Note: the PDK is modified. The flow below ran on IHP SG13G2 with a modified .lib file, in which the cells' delays, pin capacitances and power were randomly rescaled. The results are therefore not those of the original IHP SG13G2. The other PDK files (.lef, .gds, wire RC) are unchanged.

--- config.mk ---
export PLATFORM = ihp-sg13g2
export DESIGN_NAME = alu_seq
export DESIGN_NICKNAME = d
export VERILOG_FILES = /design/src/rtl/alu_seq.sv
export SDC_FILE = /design/constraint.sdc
export NUM_CORES = 1
export LEC_CHECK = 0
export ABC_AREA = 1
export BUFFER_PORTS_ARGS = -buffer_cell sg13g2_buf_2
export CORE_MARGIN = 20
export CORE_UTILIZATION = 45
export DETAILED_ROUTE_END_ITERATION = 8
export HOLD_SLACK_MARGIN = 0.08
export LIB_FILES = /design/modified/sg13g2_stdcell_typ_1p20V_25C.lib
export PLACE_DENSITY_LB_ADDON = 0.1
export SYNTH_ARGS = -nofsm -noshare
export SYNTH_HDL_FRONTEND = slang
export SYNTH_SLANG_ARGS = --single-unit
--- constraint.sdc ---
create_clock -name clk -period 3.9 [get_ports clk]
set_input_delay 1.17 -clock clk [delete_from_list [all_inputs] [get_ports clk]]
set_output_delay 1.17 -clock clk [all_outputs]
set_load 0.03 [all_outputs]
--- src/rtl/alu_seq.sv ---
// Sequential ALU with a handshake on each side. Shifts move one bit per cycle,
// and every other op completes one cycle after it is accepted.
package alu_pkg;
  typedef enum logic [3:0] {
    ALU_ADD   = 4'd0,
    ALU_SUB   = 4'd1,
    ALU_SLL   = 4'd2,
    ALU_SRL   = 4'd3,
    ALU_SRA   = 4'd4,
    ALU_XOR   = 4'd5,
    ALU_OR    = 4'd6,
    ALU_AND   = 4'd7,
    ALU_SLT   = 4'd8,
    ALU_SLTU  = 4'd9,
    ALU_LUI   = 4'd10,
    ALU_AUIPC = 4'd11
  } alu_operation_type;
endpackage

module alu_seq
  import alu_pkg::*;
#(
  parameter int XLEN = 32
) (
  input  logic              clk,
  input  logic              rst,
  input  logic              in_valid,
  output logic              in_ready,
  input  alu_operation_type op,
  input  logic [XLEN-1:0]   a,
  input  logic [XLEN-1:0]   b,
  output logic              out_valid,
  input  logic              out_ready,
  output logic [XLEN-1:0]   result,
  output logic              zero
);

  localparam int SHW = $clog2(XLEN);

  localparam logic [1:0] S_IDLE  = 2'd0;
  localparam logic [1:0] S_SHIFT = 2'd1;
  localparam logic [1:0] S_DONE  = 2'd2;

  logic [1:0]        state_q, state_d;
  alu_operation_type op_q, op_d;
  logic [XLEN-1:0]   wrk_q, wrk_d;
  logic [SHW-1:0]    cnt_q, cnt_d;
  logic [XLEN-1:0]   res_q, res_d;

  logic [SHW-1:0]    shamt;
  logic [XLEN-1:0]   step_val;

  function automatic logic is_shift(input alu_operation_type o);
    return (o == ALU_SLL) || (o == ALU_SRL) || (o == ALU_SRA);
  endfunction

  // Single-cycle ops; a zero-amount shift passes a through unchanged.
  function automatic logic [XLEN-1:0] alu_eval(input alu_operation_type o,
                                               input logic [XLEN-1:0] x,
                                               input logic [XLEN-1:0] y);
    logic [XLEN-1:0] r;
    r = '0;
    case (o)
      ALU_ADD, ALU_AUIPC: r = x + y;
      ALU_SUB:            r = x - y;
      ALU_XOR:            r = x ^ y;
      ALU_OR:             r = x | y;
      ALU_AND:            r = x & y;
      ALU_SLT:            r = {{(XLEN-1){1'b0}}, ($signed(x) < $signed(y))};
      ALU_SLTU:           r = {{(XLEN-1){1'b0}}, (x < y)};
      ALU_LUI:            r = y;
      ALU_SLL, ALU_SRL, ALU_SRA: r = x;
      default:            r = '0;
    endcase
    return r;
  endfunction

  function automatic logic [XLEN-1:0] shift_step(input alu_operation_type o,
                                                 input logic [XLEN-1:0] x);
    logic [XLEN-1:0] r;
    r = x;
    case (o)
      ALU_SLL: r = {x[XLEN-2:0], 1'b0};
      ALU_SRL: r = {1'b0, x[XLEN-1:1]};
      ALU_SRA: r = {x[XLEN-1], x[XLEN-1:1]};
      default: r = x;
    endcase
    return r;
  endfunction

  assign shamt    = b[SHW-1:0];
  assign step_val = shift_step(op_q, wrk_q);

  always_comb begin
    state_d = state_q;
    op_d    = op_q;
    wrk_d   = wrk_q;
    cnt_d   = cnt_q;
    res_d   = res_q;
    case (state_q)
      S_IDLE: begin
        if (in_valid) begin
          op_d  = op;
          wrk_d = a;
          if (is_shift(op) && (shamt != '0)) begin
            cnt_d   = shamt;
            state_d = S_SHIFT;
          end else begin
            res_d   = alu_eval(op, a, b);
            state_d = S_DONE;
          end
        end
      end
      S_SHIFT: begin
        wrk_d = step_val;
        cnt_d = cnt_q - 1'b1;
        // Last step: publish the shifted value as we leave.
        if (cnt_q == SHW'(1)) begin
          res_d   = step_val;
          state_d = S_DONE;
        end
      end
      S_DONE: begin
        if (out_ready) state_d = S_IDLE;
      end
      default: state_d = S_IDLE;
    endcase
  end

  always_ff @(posedge clk) begin
    if (rst) begin
      state_q <= S_IDLE;
      op_q    <= ALU_ADD;
      wrk_q   <= '0;
      cnt_q   <= '0;
      res_q   <= '0;
    end else begin
      state_q <= state_d;
      op_q    <= op_d;
      wrk_q   <= wrk_d;
      cnt_q   <= cnt_d;
      res_q   <= res_d;
    end
  end

  assign in_ready  = (state_q == S_IDLE);
  assign out_valid = (state_q == S_DONE);
  assign result    = res_q;
  assign zero      = (res_q == '0);

endmodule

--- ihp-sg13g2_excerpts/config.mk ---
# Excerpt of ihp-sg13g2/config.mk
# The design's config.mk overrides what is set with ?=.
export DONT_USE_CELLS += \
sg13g2_lgcp_1 \
sg13g2_sighold \
sg13g2_slgcp_1 \
sg13g2_dfrbp_2
export MIN_ROUTING_LAYER    ?= Metal2
export MAX_ROUTING_LAYER    ?= Metal5
--- ihp-sg13g2_excerpts/tech.lef ---
# Excerpt of ihp-sg13g2/lef/sg13g2_tech.lef
LAYER Metal2
  TYPE ROUTING ;
  DIRECTION VERTICAL ;
  PITCH 0.48 ;
  WIDTH 0.20 ;
END Metal2
LAYER Metal3
  TYPE ROUTING ;
  DIRECTION HORIZONTAL ;
  PITCH 0.42 ;
  WIDTH 0.20 ;
END Metal3
LAYER Metal4
  TYPE ROUTING ;
  DIRECTION VERTICAL ;
  PITCH 0.48 ;
  WIDTH 0.20 ;
END Metal4
LAYER Metal5
  TYPE ROUTING ;
  DIRECTION HORIZONTAL ;
  PITCH 0.42 ;
  WIDTH 0.20 ;
END Metal5
# Excerpt of ihp-sg13g2/lef/sg13g2_stdcell.lef
SITE CoreSite
  CLASS CORE ;
  SIZE 0.48 BY 3.78 ;
END CoreSite
--- ihp-sg13g2_excerpts/setRC.tcl ---
# Excerpt of ihp-sg13g2/setRC.tcl
# Resistance in kohm and capacitance in pF, per um of wire. Final timing uses extracted values instead.
set_layer_rc -layer Metal2 -resistance 2.53519E-03 -capacitance 1.69121E-04
set_layer_rc -layer Metal3 -resistance 1.54329E-03 -capacitance 1.82832E-04
set_layer_rc -layer Metal4 -resistance 6.31424E-04 -capacitance 1.66454E-04
set_layer_rc -layer Metal5 -resistance 6.84051E-04 -capacitance 8.57431E-05
set_wire_rc -signal -resistance 2.07259E-03 -capacitance 1.73072E-04
set_wire_rc -clock -resistance 2.48603E-03 -capacitance 1.44812E-04
--- ihp-sg13g2_excerpts/modified/cells.lib ---
/* modified .lib: these are not the original PDK's values */
/* Excerpt of the modified library that the flow read. Cells: for some kinds of gate, the type with
   the most instances after synthesis (run 1). It also covers part of the worst setup path after
   synthesis (run 1). Delay tables are given for some arcs of that path, cut to the rows and columns
   near its slews and loads. Further tables are examples, with their first few index points only.
   Everything else is left out. */
/* /design/modified/sg13g2_stdcell_typ_1p20V_25C.lib (modified) */
library (sg13g2_stdcell_typ_1p20V_25C) {
  delay_model : table_lookup;
  capacitive_load_unit (1,pf);
  leakage_power_unit : "1pW";
  time_unit : "1ns";
  voltage_unit : "1V";
  nom_voltage : 1.2;
  power_lut_template (POWER_7x7ds1) {
    variable_1 : input_transition_time;
    variable_2 : total_output_net_capacitance;
  }
  lu_table_template (TIMING_DELAY_7x7ds1) {
    variable_1 : input_net_transition;
    variable_2 : total_output_net_capacitance;
  }
  power_lut_template (passive_POWER_7x1ds1) {
    variable_1 : input_transition_time;
  }
  cell (sg13g2_a21o_1) {
    area : 12.7008;
    cell_leakage_power : 91.8117;
    pin (X) {
      direction : "output";
      function : "((A1*A2)+B1)";
      timing () {
        related_pin : "A1";
        timing_sense : positive_unate;
        timing_type : combinational;
        cell_rise (TIMING_DELAY_7x7ds1) {
          index_1 ("0.0186, 0.0966");
          index_2 ("0.001, 0.0234, 0.039");
          values ( \
            "0.0912686, 0.17115, 0.220884", \
            "0.131807, 0.211829, 0.26154" \
          );
        }
      }
    }
    pin (A1) {
      direction : "input";
      capacitance : 0.00290781;
    }
    pin (A2) {
      direction : "input";
      capacitance : 0.00300385;
    }
    pin (B1) {
      direction : "input";
      capacitance : 0.00281584;
    }
  }
  cell (sg13g2_buf_1) {
    area : 7.2576;
    cell_leakage_power : 59.5712;
    pin (X) {
      direction : "output";
      function : "A";
      timing () {
        related_pin : "A";
        timing_sense : positive_unate;
        timing_type : combinational;
        cell_rise (TIMING_DELAY_7x7ds1) {
          index_1 ("0.0186, 0.0966, 0.174");
          index_2 ("0.001, 0.0234, 0.039");
          values ( \
            "0.055665, 0.129153, 0.177958", \
            "0.0929312, 0.167135, 0.21602", \
            "0.116243, 0.191272, 0.240064" \
          );
        }
      }
    }
    pin (A) {
      direction : "input";
      capacitance : 0.00294241;
    }
  }
  cell (sg13g2_dfrbpq_1) {
    area : 48.9888;
    cell_leakage_power : 224.627;
    pin (Q) {
      direction : "output";
      function : "IQ";
      timing () {
        related_pin : "CLK";
        timing_sense : non_unate;
        timing_type : rising_edge;
        cell_rise (TIMING_DELAY_7x7ds1) {
          index_1 ("0.0186, 0.0966");
          index_2 ("0.001, 0.0234");
          values ( \
            "0.293867, 0.416525", \
            "0.3645, 0.48824" \
          );
        }
      }
    }
    pin (CLK) {
      direction : "input";
      capacitance : 0.00382216;
      internal_power () {
        rise_power (passive_POWER_7x1ds1) {
          index_1 ("0.0186, 0.0966, 0.174");
          values ( \
            "0.0167911, 0.016204, 0.0162441" \
          );
        }
      }
    }
    pin (D) {
      direction : "input";
      capacitance : 0.00195908;
    }
    pin (RESET_B) {
      direction : "input";
      capacitance : 0.00701959;
    }
    ff (IQ,IQN) {
      clear : "RESET_B'";
      clocked_on : "CLK";
      next_state : "D";
    }
  }
  cell (sg13g2_inv_1) {
    area : 5.4432;
    cell_leakage_power : 39.062;
    pin (Y) {
      direction : "output";
      function : "!(A)";
      timing () {
        related_pin : "A";
        timing_sense : negative_unate;
        timing_type : combinational;
        cell_fall (TIMING_DELAY_7x7ds1) {
          index_1 ("0.0186, 0.0966");
          index_2 ("0.001, 0.0234");
          values ( \
            "0.0200826, 0.0728697", \
            "0.040081, 0.119028" \
          );
        }
      }
    }
    pin (A) {
      direction : "input";
      capacitance : 0.00283878;
    }
  }
  cell (sg13g2_nand2_1) {
    area : 7.2576;
    cell_leakage_power : 30.0609;
    pin (Y) {
      direction : "output";
      function : "!(A*B)";
      timing () {
        related_pin : "A";
        timing_sense : negative_unate;
        timing_type : combinational;
        cell_fall (TIMING_DELAY_7x7ds1) {
          index_1 ("0.0186, 0.0966");
          index_2 ("0.001, 0.0234");
          values ( \
            "0.0289433, 0.119176", \
            "0.050814, 0.158975" \
          );
        }
      }
      internal_power () {
        related_pin : "B";
        rise_power (POWER_7x7ds1) {
          index_1 ("0.0186, 0.0966, 0.174");
          index_2 ("0.001, 0.0234");
          values ( \
            "0.00201406, 0.00216639", \
            "0.00185655, 0.00202584", \
            "0.00197667, 0.00196217" \
          );
        }
      }
    }
    pin (A) {
      direction : "input";
      capacitance : 0.00320338;
    }
    pin (B) {
      direction : "input";
      capacitance : 0.00330571;
    }
  }
  cell (sg13g2_nand2_2) {
    area : 10.8864;
    pin (Y) {
      direction : "output";
      function : "!(A*B)";
      timing () {
        related_pin : "A";
        timing_sense : negative_unate;
        timing_type : combinational;
        cell_rise (TIMING_DELAY_7x7ds1) {
          index_1 ("0.0186, 0.0966, 0.174");
          index_2 ("0.001, 0.0468, 0.078");
          values ( \
            "0.019627, 0.0832254, 0.124863", \
            "0.037413, 0.124178, 0.167261", \
            "0.0460068, 0.156444, 0.204627" \
          );
        }
      }
      timing () {
        related_pin : "B";
        timing_sense : negative_unate;
        timing_type : combinational;
        cell_fall (TIMING_DELAY_7x7ds1) {
          index_1 ("0.0186, 0.0966");
          index_2 ("0.001, 0.0468");
          values ( \
            "0.0321982, 0.127858", \
            "0.0550613, 0.163347" \
          );
        }
      }
    }
    pin (A) {
      direction : "input";
      capacitance : 0.0062067;
    }
    pin (B) {
      direction : "input";
      capacitance : 0.00634157;
    }
  }
  cell (sg13g2_nand2b_2) {
    area : 14.5152;
    pin (Y) {
      direction : "output";
      function : "!(!A_N*B)";
      timing () {
        related_pin : "B";
        timing_sense : negative_unate;
        timing_type : combinational;
        cell_fall (TIMING_DELAY_7x7ds1) {
          index_1 ("0.0186, 0.0966, 0.174");
          index_2 ("0.001, 0.0468, 0.078");
          values ( \
            "0.0263966, 0.123932, 0.187985", \
            "0.0466065, 0.163561, 0.228337", \
            "0.0578337, 0.198005, 0.266725" \
          );
        }
      }
    }
    pin (A_N) {
      direction : "input";
      capacitance : 0.00244164;
    }
    pin (B) {
      direction : "input";
      capacitance : 0.00623338;
    }
  }
  cell (sg13g2_nand3_1) {
    area : 9.072;
    pin (Y) {
      direction : "output";
      function : "!(A*B*C)";
      timing () {
        related_pin : "A";
        timing_sense : negative_unate;
        timing_type : combinational;
        cell_rise (TIMING_DELAY_7x7ds1) {
          index_1 ("0.0186, 0.0966, 0.174");
          index_2 ("0.001, 0.0234, 0.039");
          values ( \
            "0.0245939, 0.0858117, 0.127321", \
            "0.0473224, 0.127073, 0.169917", \
            "0.0586008, 0.159862, 0.207643" \
          );
        }
      }
    }
    pin (A) {
      direction : "input";
      capacitance : 0.00319654;
    }
    pin (B) {
      direction : "input";
      capacitance : 0.00334053;
    }
    pin (C) {
      direction : "input";
      capacitance : 0.00330688;
    }
  }
  cell (sg13g2_nor2_1) {
    area : 7.2576;
    cell_leakage_power : 53.071;
    pin (Y) {
      direction : "output";
      function : "!(A+B)";
      timing () {
        related_pin : "A";
        timing_sense : negative_unate;
        timing_type : combinational;
        cell_rise (TIMING_DELAY_7x7ds1) {
          index_1 ("0.0186, 0.0966");
          index_2 ("0.001, 0.0234");
          values ( \
            "0.0591465, 0.243813", \
            "0.0925109, 0.287696" \
          );
        }
      }
    }
    pin (A) {
      direction : "input";
      capacitance : 0.00410492;
    }
    pin (B) {
      direction : "input";
      capacitance : 0.00394073;
    }
  }
  cell (sg13g2_o21ai_1) {
    area : 9.072;
    cell_leakage_power : 96.2464;
    pin (Y) {
      direction : "output";
      function : "!((A1+A2)*B1)";
      timing () {
        related_pin : "A1";
        timing_sense : negative_unate;
        timing_type : combinational;
        cell_rise (TIMING_DELAY_7x7ds1) {
          index_1 ("0.0186, 0.0966, 0.174");
          index_2 ("0.001, 0.0234, 0.039");
          values ( \
            "0.112294, 0.375693, 0.556053", \
            "0.160185, 0.430134, 0.610969", \
            "0.191325, 0.476725, 0.658222" \
          );
        }
      }
      internal_power () {
        related_pin : "B1";
        rise_power (POWER_7x7ds1) {
          index_1 ("0.0186, 0.0966, 0.174");
          index_2 ("0.001, 0.0234");
          values ( \
            "0.00165709, 0.00215961", \
            "0.00150703, 0.00192866", \
            "0.00165211, 0.00178712" \
          );
        }
      }
    }
    pin (A1) {
      direction : "input";
      capacitance : 0.00421444;
    }
    pin (A2) {
      direction : "input";
      capacitance : 0.00417575;
    }
    pin (B1) {
      direction : "input";
      capacitance : 0.00401204;
    }
  }
  cell (sg13g2_or2_1) {
    area : 9.072;
    cell_leakage_power : 83.8734;
    pin (X) {
      direction : "output";
      function : "(A+B)";
      timing () {
        related_pin : "A";
        timing_sense : positive_unate;
        timing_type : combinational;
        cell_rise (TIMING_DELAY_7x7ds1) {
          index_1 ("0.0186, 0.0966, 0.174");
          index_2 ("0.001, 0.0234, 0.039");
          values ( \
            "0.06764, 0.146809, 0.198929", \
            "0.112236, 0.192034, 0.244217", \
            "0.140996, 0.221837, 0.273971" \
          );
        }
      }
    }
    pin (A) {
      direction : "input";
      capacitance : 0.00274031;
    }
    pin (B) {
      direction : "input";
      capacitance : 0.0025498;
    }
  }
  cell (sg13g2_tiehi) {
    area : 7.2576;
    cell_leakage_power : 28.4524;
    pin (L_HI) {
      direction : "output";
      function : "1";
    }
  }
  cell (sg13g2_xnor2_1) {
    area : 14.5152;
    cell_leakage_power : 77.9068;
    pin (Y) {
      direction : "output";
      function : "!(A^B)";
      timing () {
        related_pin : "A";
        timing_sense : non_unate;
        timing_type : combinational;
        cell_rise (TIMING_DELAY_7x7ds1) {
          index_1 ("0.0186, 0.0966, 0.174");
          index_2 ("0.001, 0.0234");
          values ( \
            "0.0582038, 0.199464", \
            "0.0876734, 0.233884", \
            "0.105981, 0.263613" \
          );
        }
      }
    }
    pin (A) {
      direction : "input";
      capacitance : 0.00562179;
    }
    pin (B) {
      direction : "input";
      capacitance : 0.00508831;
    }
  }
}
The following results are with the modified .lib, not the original.
# --- Cells and area after synthesis (run 1), for the excerpt's cell types ---
synth_cell_usage:
  columns: ["cell", "n", "area_um2"]
  rows:
  - ["nand2_1", 407, 2953.8]
  - ["inv_1", 315, 1714.6]
  - ["o21ai_1", 240, 2177.3]
  - ["nand3_1", 202, 1832.5]
  - ["nand2_2", 78, 849.1]
  - ["dfrbpq_1", 75, 3674.2]
  - ["nor2_1", 65, 471.7]
  - ["buf_1", 54, 391.9]
  - ["a21o_1", 39, 495.3]
  - ["nand2b_2", 10, 145.2]
  - ["xnor2_1", 3, 43.5]
  - ["or2_1", 1, 9.1]
  - ["tiehi", 1, 7.3]
  - ["types not in the excerpt (13)", 139, 1495.1]
  - ["all cells", 1629, 16260.7]

# --- Worst setup path after synthesis (run 1), arc by arc ---
# Ideal clock, no wire load.
synth_launch:
  kind: "input-to-reg"
  port_arrival_ns: 1.1700
synth_path_arcs:
  columns: ["cell", "arc", "edges", "input_slew_ns", "fanout", "load_cap_pF", "arc_delay_ns"]
  rows:
  - ["inv_2", "A->Y", "fall->rise", 0.0000, 4, 0.0176, 0.0363]
  - ["nand2_2", "B->Y", "rise->fall", 0.0400, 4, 0.0194, 0.0784]
  - ["nand2_2", "A->Y", "fall->rise", 0.0670, 3, 0.0135, 0.0520]
  - ["nand2_2", "A->Y", "rise->fall", 0.0466, 2, 0.0093, 0.0526]
  - ["nand2_2", "A->Y", "fall->rise", 0.0428, 3, 0.0121, 0.0423]
  - ["nand2_2", "A->Y", "rise->fall", 0.0412, 2, 0.0093, 0.0510]
  - ["nand2_2", "A->Y", "fall->rise", 0.0427, 1, 0.0063, 0.0333]
  - ["nand2_2", "A->Y", "rise->fall", 0.0332, 3, 0.0124, 0.0554]
  - ["nand2_2", "A->Y", "fall->rise", 0.0490, 1, 0.0063, 0.0350]
  - ["nand2_2", "A->Y", "rise->fall", 0.0332, 3, 0.0124, 0.0554]
  - ["nand2_2", "A->Y", "fall->rise", 0.0508, 1, 0.0063, 0.0354]
  - ["nand2_2", "A->Y", "rise->fall", 0.0338, 4, 0.0156, 0.0625]
  - ["(+24 left out)", null, null, null, null, null, null]
  - ["nand2_2", "A->Y", "fall->rise", 0.0521, 2, 0.0096, 0.0410]
  - ["nand2_2", "A->Y", "rise->fall", 0.0389, 2, 0.0093, 0.0502]
  - ["nand2_2", "A->Y", "fall->rise", 0.0415, 1, 0.0063, 0.0330]
  - ["nand2_2", "A->Y", "rise->fall", 0.0318, 4, 0.0126, 0.0555]
  - ["nand3_1", "A->Y", "fall->rise", 0.0507, 2, 0.0099, 0.0612]
  - ["nand2_1", "A->Y", "rise->fall", 0.0643, 1, 0.0061, 0.0647]
  - ["nand2_2", "A->Y", "fall->rise", 0.0522, 1, 0.0035, 0.0313]
  - ["nand2b_1", "B->Y", "rise->fall", 0.0261, 1, 0.0061, 0.0594]
  - ["nand2_2", "A->Y", "fall->rise", 0.0484, 1, 0.0063, 0.0349]
  - ["nand2b_2", "B->Y", "rise->fall", 0.0311, 1, 0.0061, 0.0408]
  - ["nand2_2", "A->Y", "fall->rise", 0.0334, 1, 0.0029, 0.0258]
  - ["inv_1", "A->Y", "rise->fall", 0.0242, 1, 0.0020, 0.0239]
synth_capture:
  arrival_ns: 3.4758
  t_required_ns: 3.6825
  slack_ns: 0.2066

The following results are with the modified .lib, not the original.
==> results of run 1 <==
-- sequential cells by signal, indices dropped and copies added (netlist names) --
signal / flops
cnt_q: 5
state_q: 2
wrk_q: 32
op_q: 4
result: 32
-- kinds of logic after synthesis --
group                  share of synthesized area, %
flip-flops                                     22.6
XOR/XNOR                                      0.268
AO/OA/AOI/OAI                                  17.3
AND/OR/NAND/NOR                                44.9
buffers and inverters                          14.9
other                                        0.0446
-- cell type report --
type / count / area (um^2)
clock buffers: 22 / 795
fillers: 2273 / 15800
flip-flops and latches: 75 / 3670
inverters: 324 / 1790
tie cells: 75 / 544
repair buffers: 295 / 2380
multi-input cells: 1163 / 10200
-- path summary, 6_finish.rpt --
check	startpoint	to	cells past startpoint
max	b[1]	result[31]	50
min	op_q[1]	op_q[1]	4
max reg2reg	op_q[2]	wrk_q[16]	18
min reg2reg	op_q[1]	op_q[1]	4
-- worst max-delay path: cells and delay by family --
family | cells | cell delay (ns)
buffers and inverters | 3 | 0.23
and+or+nand+nor | 47 | 2.46
-- per-layer routing --
layer   global-route usage [%]  part of all wire (%)  vias to the layer above
Metal1                       -                     -                     5729
Metal2                    28.2                    51                     4855
Metal3                    16.5                    42                      426
Metal4                   0.108                   6.8                        9
Metal5                       0                  0.19                        -
-- cells in the final DEF, fill, tap and decap left out, drive strengths merged, types with 5 or more instances in the layout --
master and n:
a21oi 6, dfrbpq 75, nand4 16, nor4 7, nand3b 7, o21ai 240, inv 324, buf 317
tiehi 75, nand3 202, nor2 68, nand2 485, nand2b 82, a21o 39, a221oi 5
-- stage by stage --
step | setup TNS, ns | total power, mW | setup WS, ns | cells
floorplan | 0 | 2.37 | 0.207 | 1703
global placement | -0.188 | 2.63 | -0.0433 | 1929
detailed placement | -0.688 | 2.64 | -0.117 | 1929
CTS | 0 | 3.57 | 0.283 | 1951
global route | 0 | 3.71 | 0.00333 | 1954
finish | 0 | 3.56 | 0.251 | 1954
-- report_power, final --
group | total, mW | internal, mW | switching (mW)
combinational | 0.833 | 0.296 | 0.537
clock | 0.929 | 0.596 | 0.333
sequential | 1.80 | 1.74 | 0.0514
-- what timing repair did --
item,4_1_cts,5_1_grt
setup endpoints to repair,0,3
setup buffers,0,3
gates resized for setup,0,1
==> reports/qor.yml, run 1 <==
finalHoldViolCount: 0
cts-buffers-inserted: 17
finalSetupViolCount: 0
synth_cell_type_count: 26
ys_seq_area_share_pct: 22.6
gp_congestion: 0.515
wl_per_cell_um: 22.4
timing.final.crit_share_pct: 93.6
drv_cap: 0
die_x_um: 230
syn_area_um2: 16300
design_area_um2: 19300
io_buffers: 106
crit_top_cell: "nand2_2"
synth.most_common_cell: "nand2_1"
ys_ff_latch: 75
num_vias: 11019
max_freq_mhz: 274
fin_hold_ws_ns: 0.579
status: "finished, violations left"
synth_warnings: 1
final_nets: 2023
clk_pin_slew_worst_paths_ns: 0.04
grt_max_degree: 17
fin_crit_ns: 3.65
diodes: 0
crit_path_max_incr_delay_ns: 0.11
r2r_setup_slack_ns: 1.42
tightest_slew_ns: 0.553
initial_utilization_pct: 46.3
drive_gt1_share_pct: 12.5
crit_path_start_kind: "primary input"
grt_pass1_wl_um: 66800
track_usage_pct: 10.9
drtPass1Iterations: 5
post_drt_via_cell_ratio: 5.64
drv_slew: 0
wl_metal2_um: 22300
fin_util_pct: 55.1
clock_latency_ns: 0.39
drcViolationCount: 0
cts.root.buffer_cell: "buf_8"
htree_levels: 4
synth_ff_type: "dfrbpq_1"
area_delta_synth_final_pct: 18.9
cts.sinks: 75
wl_metal4_um: 2980
slew-limit-headroom_pct: 77.9
worstPathMaxFanout: 4
syn_area_per_cell_um2: 9.98
postPlaceCellArea_um2: 18500
coreArea_um2: 35100
dr_wl_metal3_um: 18300
tritoncts: "done"
ir_drop_uv: 6100
fin_skew_ns: 0.0106
dieHeight_um: 230
drv_fanout: 1
netlist_instances: 1629
rsz0062_at_grt: "false"
tap_cells: 0
grt_remaining_overflow: 0
first_global_vias: 10220
crit_type: "in -> reg"
synth_top_area_share_pct: 22.6
p_per_area_nw_per_um2: 184
row_count: 49
wirelength_um: 43700
synthTopCellsByArea: "dfrbpq_1 23%, nand2_1 18%, o21ai_1 13%"
crit_required_ns: 4.08
ys_top_cells_by_count: "407 x nand2_1, 315 x inv_1, 240 x o21ai_1"
violations: "max-fanout violations"
hold_buffers: 0
die_area_um2: 52900
p_leak_nw: 514
cp.arrival_ns: 3.83
synth_top_cell_by_area: "dfrbpq_1"
antenna_found_initial: 0
drtAntennaViolNets: 0
clockBufferDepth: 2
post-dp-hpwl_um: 36800
slowest_stage: "buf_1"
hp-class: "reg -> reg"
worstSetupEndpointType: "register"
drt_iter0_drc: 747
pin_count: 107
(Power assumes the default switching activity.)
==> run 2: changes to the inputs <==
--- a/config.mk
+++ b/config.mk
@@ -9,6 +9,7 @@
 export BUFFER_PORTS_ARGS = -buffer_cell sg13g2_buf_2
 export CORE_MARGIN = 20
 export CORE_UTILIZATION = 45
+export CTS_CLUSTER_DIAMETER = 50
 export DETAILED_ROUTE_END_ITERATION = 8
 export HOLD_SLACK_MARGIN = 0.08
 export LIB_FILES = /design/modified/sg13g2_stdcell_typ_1p20V_25C.lib
==> constraint.sdc (replaced) <==
create_clock -name clk -period 4.45 [get_ports clk]
set_input_delay 1.335 -clock clk [delete_from_list [all_inputs] [get_ports clk]]
set_output_delay 1.335 -clock clk [all_outputs]
set_load 0.03 [all_outputs]
The following results are with the modified .lib, not the original.
==> run 2 against run 1 <==
Against the previous run: the run still ends with max-fanout violations unresolved; sequential power is 13% lower; total power fell by 13%; routed wire length shrank 1.5%; combinational power shrank 15%; clock skew up 0.0094 ns; worst hold slack got worse by 0.0054 ns; die area unchanged; first-iteration DRC count shrank 5.2%; via count is 4.0% lower; non-clock buffer count down 88; utilization is 1.7 points lower; clock-buffer cell count unchanged; critical path type unchanged; critical endpoint is now result[29]; largest cell class unchanged; highest routed layer unchanged.
==> reports/qor.yml, run 2 (synthesis results as in run 1) <==
stdcell_count: 1866
max_freq_mhz: 249
hp-class: "reg -> reg"
min_from: "op_q[3]"
area_delta_synth_final_pct: 15.2
slew-limit-headroom_pct: 75.1
num_vias: 10582
drt_iter0_drc: 708
wl_metal2_um: 22500
clk_pin_slew_worst_paths_ns: 0.04
fin_crit_ns: 4.02
setup_ws_ns: 0.434
p_leak_nw: 529
finalSetupViolCount: 0
use_metal3_pct: 16.7
slowest_stage: "a21o_1"
wl_metal4_um: 2190
initial_utilization_pct: 46.3
grtUsagemetal2_pct: 27.9
clock_latency_ns: 0.39
clockBufferDepth: 2
rr_worst_depth: 12
crit_path_max_incr_delay_ns: 0.14
critical_path.startpoint: "b[1]"
fin_tns_setup_ns: 0
whs_path_depth: 4
fin_skew_ns: 0.0200
track_usage_pct: 10.9
layout_commonest_cell: "nand2_1"
die_x_um: 230
crit_required_ns: 4.62
hold_buffers: 0
drv_cap: 0
drtPass1Iterations: 4
first_global_vias: 10118
tap_cells: 0
dp_slack_ns: 0.0859
wirelength_um: 43100
io_buffers: 106
row_count: 49
cts.sinks: 75
gp_congestion: 0.517
worstPathMaxFanout: 4
r2r-start: "state_q[0]"
post_drt_via_cell_ratio: 5.67
fill_cells: 2289
crit_top_cell: "nand2_2"
grt_pass1_wl_um: 66800
cp.arrival_ns: 4.19
pin_count: 107
status: "finished, violations left"
drv_fanout: 1
antenna_found_initial: 0
dieHeight_um: 230
dr_wl_metal3_um: 18400
grt_max_degree: 17
tightest_slew_ns: 0.624
post-dp-hpwl_um: 36300
cts.root.buffer_cell: "buf_8"
drtAntennaViolNets: 0
grt_remaining_overflow: 0
design_area_um2: 18700
busiest_layer: "Metal2"
p_per_area_nw_per_um2: 165
tritoncts: "done"
violations: "max-fanout violations"
crit_type: "in -> reg"
final_cell_mix: "407 x nand2_1, 315 x inv_1, 240 x o21ai_1"
diodes: 0
coreArea_um2: 35100
die_area_um2: 52900
crit_path_start_kind: "primary input"
drcViolationCount: 0
worstSetupEndpointType: "register"
post-cts-setup-buffers: 0
postPlaceCellArea_um2: 17900
drive_gt1_share_pct: 13.1
wl_per_cell_um: 23.1
use_metal4_pct: 0.108
htree_levels: 4
ir_drop_uv: 10300
final_nets: 1935
finalHoldViolCount: 0
placed_cells: 1844
rsz0062_at_grt: "false"
p_total_mw: 3.09
drv_slew: 0
cts-buffers-inserted: 17
timing.final.crit_share_pct: 90.2
post_cts_resized: 0
==> run 2: cell count changes in the layout (fill, tap and decap cells not counted), sizes merged <==
cell,before,now
buf,317,229
==> run 2: routing by layer <==
metal / share of wire, % / vias to the layer above
Metal5: 0.0046 / -
Metal4: 5.1 / 2
Metal3: 43 / 313
Metal2: 52 / 4719
Metal1: - / 5548
==> run 2: metrics by stage <==
stage | utilization (%) | hold slack [ns]
6_report | 53.3 | 0.573
5_1_grt | 53.3 | 0.624
4_1_cts | 53.3 | 0.582
3_5_place_dp | 51.1 | 0.559
3_3_place_gp | 51.1 | 0.557
2_1_floorplan | - | 0.525
==> run 2: report_power, final <==
part | internal [mW] | total [mW] | switching, mW
combinational | 0.244 | 0.704 | 0.460
sequential | 1.53 | 1.57 | 0.0456
clock | 0.522 | 0.815 | 0.293
total | 2.29 | 3.09 | 0.798
==> run 2: cell type report <==
class	instances	area (um^2)	share of cell area, %
multi-input combinational	1163	10200	54.2
sequential	75	3670	19.6
inverter	324	1790	9.54
timing repair buffer	207	1770	9.47
clock buffer	22	795	4.24
tie	75	544	2.91
==> run 2: worst max-delay path: cells and delay by family <==
family,cells,cell delay [ns]
AO/OA/AOI/OAI,1,0.14
AND/OR/NAND/NOR,42,2.54
buffers and inverters,3,0.19
==> run 2: path summary, 6_finish.rpt <==
| check | endpoint | slack (ns) |
|---|---|---|
| hold reg to reg | op_q[3] | 0.57 |
| setup reg to reg | wrk_q[16] | 1.71 |
| setup / recovery | result[29] | 0.43 |
| hold / removal | op_q[3] | 0.57 |
==> run 3: changes to the inputs <==
==> constraint.sdc (replaced) <==
create_clock -name clk -period 3.94 [get_ports clk]
set_input_delay 1.182 -clock clk [delete_from_list [all_inputs] [get_ports clk]]
set_output_delay 1.182 -clock clk [all_outputs]
set_load 0.03 [all_outputs]
The following results are with the modified .lib, not the original.
==> run 3 against run 2 <==
Against the previous run: the flow still finishes with violations (max-fanout violations); critical path depth down 10; worst hold slack lost 0.00061 ns; flip-flop and latch count stayed put; clock skew shrank 0.015 ns; design area up 2.5%; utilization increased by 1.3 points; clock power is 13% higher; clock-buffer cell count unchanged; global-route usage about the same; routed wire length increased by 1.2%; largest cell class unchanged.
==> reports/qor.yml, run 3 (synthesis results as in run 1) <==
status: "finished, violations left"
violations: "max-fanout violations"
gp_congestion: 0.516
setup_ws_ns: 0.284
drv_slew: 0
crit_path_start_kind: "primary input"
antenna_found_initial: 0
fin_util_pct: 54.6
post-cts-setup-buffers: 0
slew-limit-headroom_pct: 75.5
r2r_end: "wrk_q[18]"
layout_commonest_cell: "nand2_1"
clk_pin_slew_worst_paths_ns: 0.04
cts-buffers-inserted: 17
fin_crit_ns: 3.66
cp.arrival_ns: 3.83
area_delta_synth_final_pct: 18.0
ir_drop_uv: 6970
r2r-start: "op_q[2]"
finalHoldViolCount: 0
tritoncts: "done"
p_leak_nw: 517
drt_iter0_drc: 713
fin_hold_ws_ns: 0.573
first_global_vias: 10339
clockBufferDepth: 2
track_usage_pct: 10.9
stdcell_count: 1932
cts.root.buffer_cell: "buf_8"
die_x_um: 230
drcViolationCount: 0
crit_required_ns: 4.11
post-dp-hpwl_um: 36600
grt_remaining_overflow: 0
post_cts_resized: 0
crit_top_cell: "nand2_2"
whs_path_depth: 4
hold_buffers: 0
rsz0062_at_grt: "false"
drv_fanout: 1
tightest_slew_ns: 0.614
final_nets: 2001
fill_cells: 2288
tap_cells: 0
wl_per_cell_um: 22.6
coreArea_um2: 35100
crit_type: "in -> reg"
die_area_um2: 52900
initial_utilization_pct: 46.3
hp-class: "reg -> reg"
crit_path_max_incr_delay_ns: 0.18
grt_pass1_wl_um: 66900
pin_count: 107
drtPass1Iterations: 5
whs_endpoint: "op_q[2]"
r2r_setup_slack_ns: 1.46
fin_skew_ns: 0.00486
io_buffers: 106
cts.sinks: 75
grt_max_degree: 17
finalSetupViolCount: 0
drtAntennaViolNets: 0
diodes: 0
dp_slack_ns: -0.0722
worstSetupEndpointType: "register"
timing.final.crit_share_pct: 92.8
final_cell_mix: "407 x nand2_1, 315 x inv_1, 240 x o21ai_1"
drive_gt1_share_pct: 12.6
num_vias: 10811
p_per_area_nw_per_um2: 183
row_count: 49
wirelength_um: 43600
post_drt_via_cell_ratio: 5.60
placed_cells: 1910
dieHeight_um: 230
worstPathMaxFanout: 4
clock_latency_ns: 0.38
drv_cap: 0
slowest_stage: "o21ai_1"
min_from: "op_q[2]"
rr_worst_depth: 17
htree_levels: 4
max_freq_mhz: 274
## run 3: cell count changes in the layout (fill, tap and decap cells not counted), sizes merged
| cell | before | now |
|---|---|---|
| buf | 229 | 295 |
## run 3: report_power, final
part / switching, mW / total, mW / internal, mW
sequential: 0.0524 / 1.78 / 1.73
combinational: 0.529 / 0.820 / 0.291
clock: 0.331 / 0.920 / 0.589
## run 3: worst max path at each step
stage	start	endpoint	slack, ns	cells past startpoint
6_report	b[1]	result[27]	0.28	36
5_1_grt	a[0]	result[0]	0.01	49
4_1_cts	b[1]	result[27]	0.33	36
3_5_place_dp	a[0]	result[0]	-0.07	49
3_3_place_gp	b[1]	result[27]	-0.03	36
2_1_floorplan	b[1]	result[0]	0.23	48
## run 3: stage by stage
stage / TNS, ns / total power, mW / area (um^2)
global placement: -0.0430 / 2.60 / 18400
floorplan: 0 / 2.35 / 16800
global route: 0 / 3.66 / 19200
finish: 0 / 3.52 / 19200
CTS: 0 / 3.53 / 19200
detailed placement: -0.345 / 2.61 / 18400
## run 3: area by class of cell
| type | instances | area [um^2] | share of cell area (%) |
|---|---|---|---|
| Clock buffer | 22 | 795 | 4.14 |
| Inverter | 324 | 1790 | 9.32 |
| Multi-Input combinational cell | 1163 | 10200 | 52.9 |
| Sequential cell | 75 | 3670 | 19.2 |
| Tie cell | 75 | 544 | 2.84 |
| Timing Repair Buffer | 273 | 2230 | 11.6 |
## run 3: worst max-delay path, delay by kind of cell
family / cells / cell delay, ns
simple gates: 30 / 2.20
compound gates: 2 / 0.26
buf+inv: 4 / 0.17
## run 3: layer usage
metal   wire length [um]  global-route usage (%)  part of all wire, %  vias up
Metal5                45                       0                 0.10        -
Metal1                 -                       -                    -     5681
Metal2             22900                    27.8                   52     4781
Metal4              2400                   0.441                  5.5        2
Metal3             18300                    16.6                   42      347
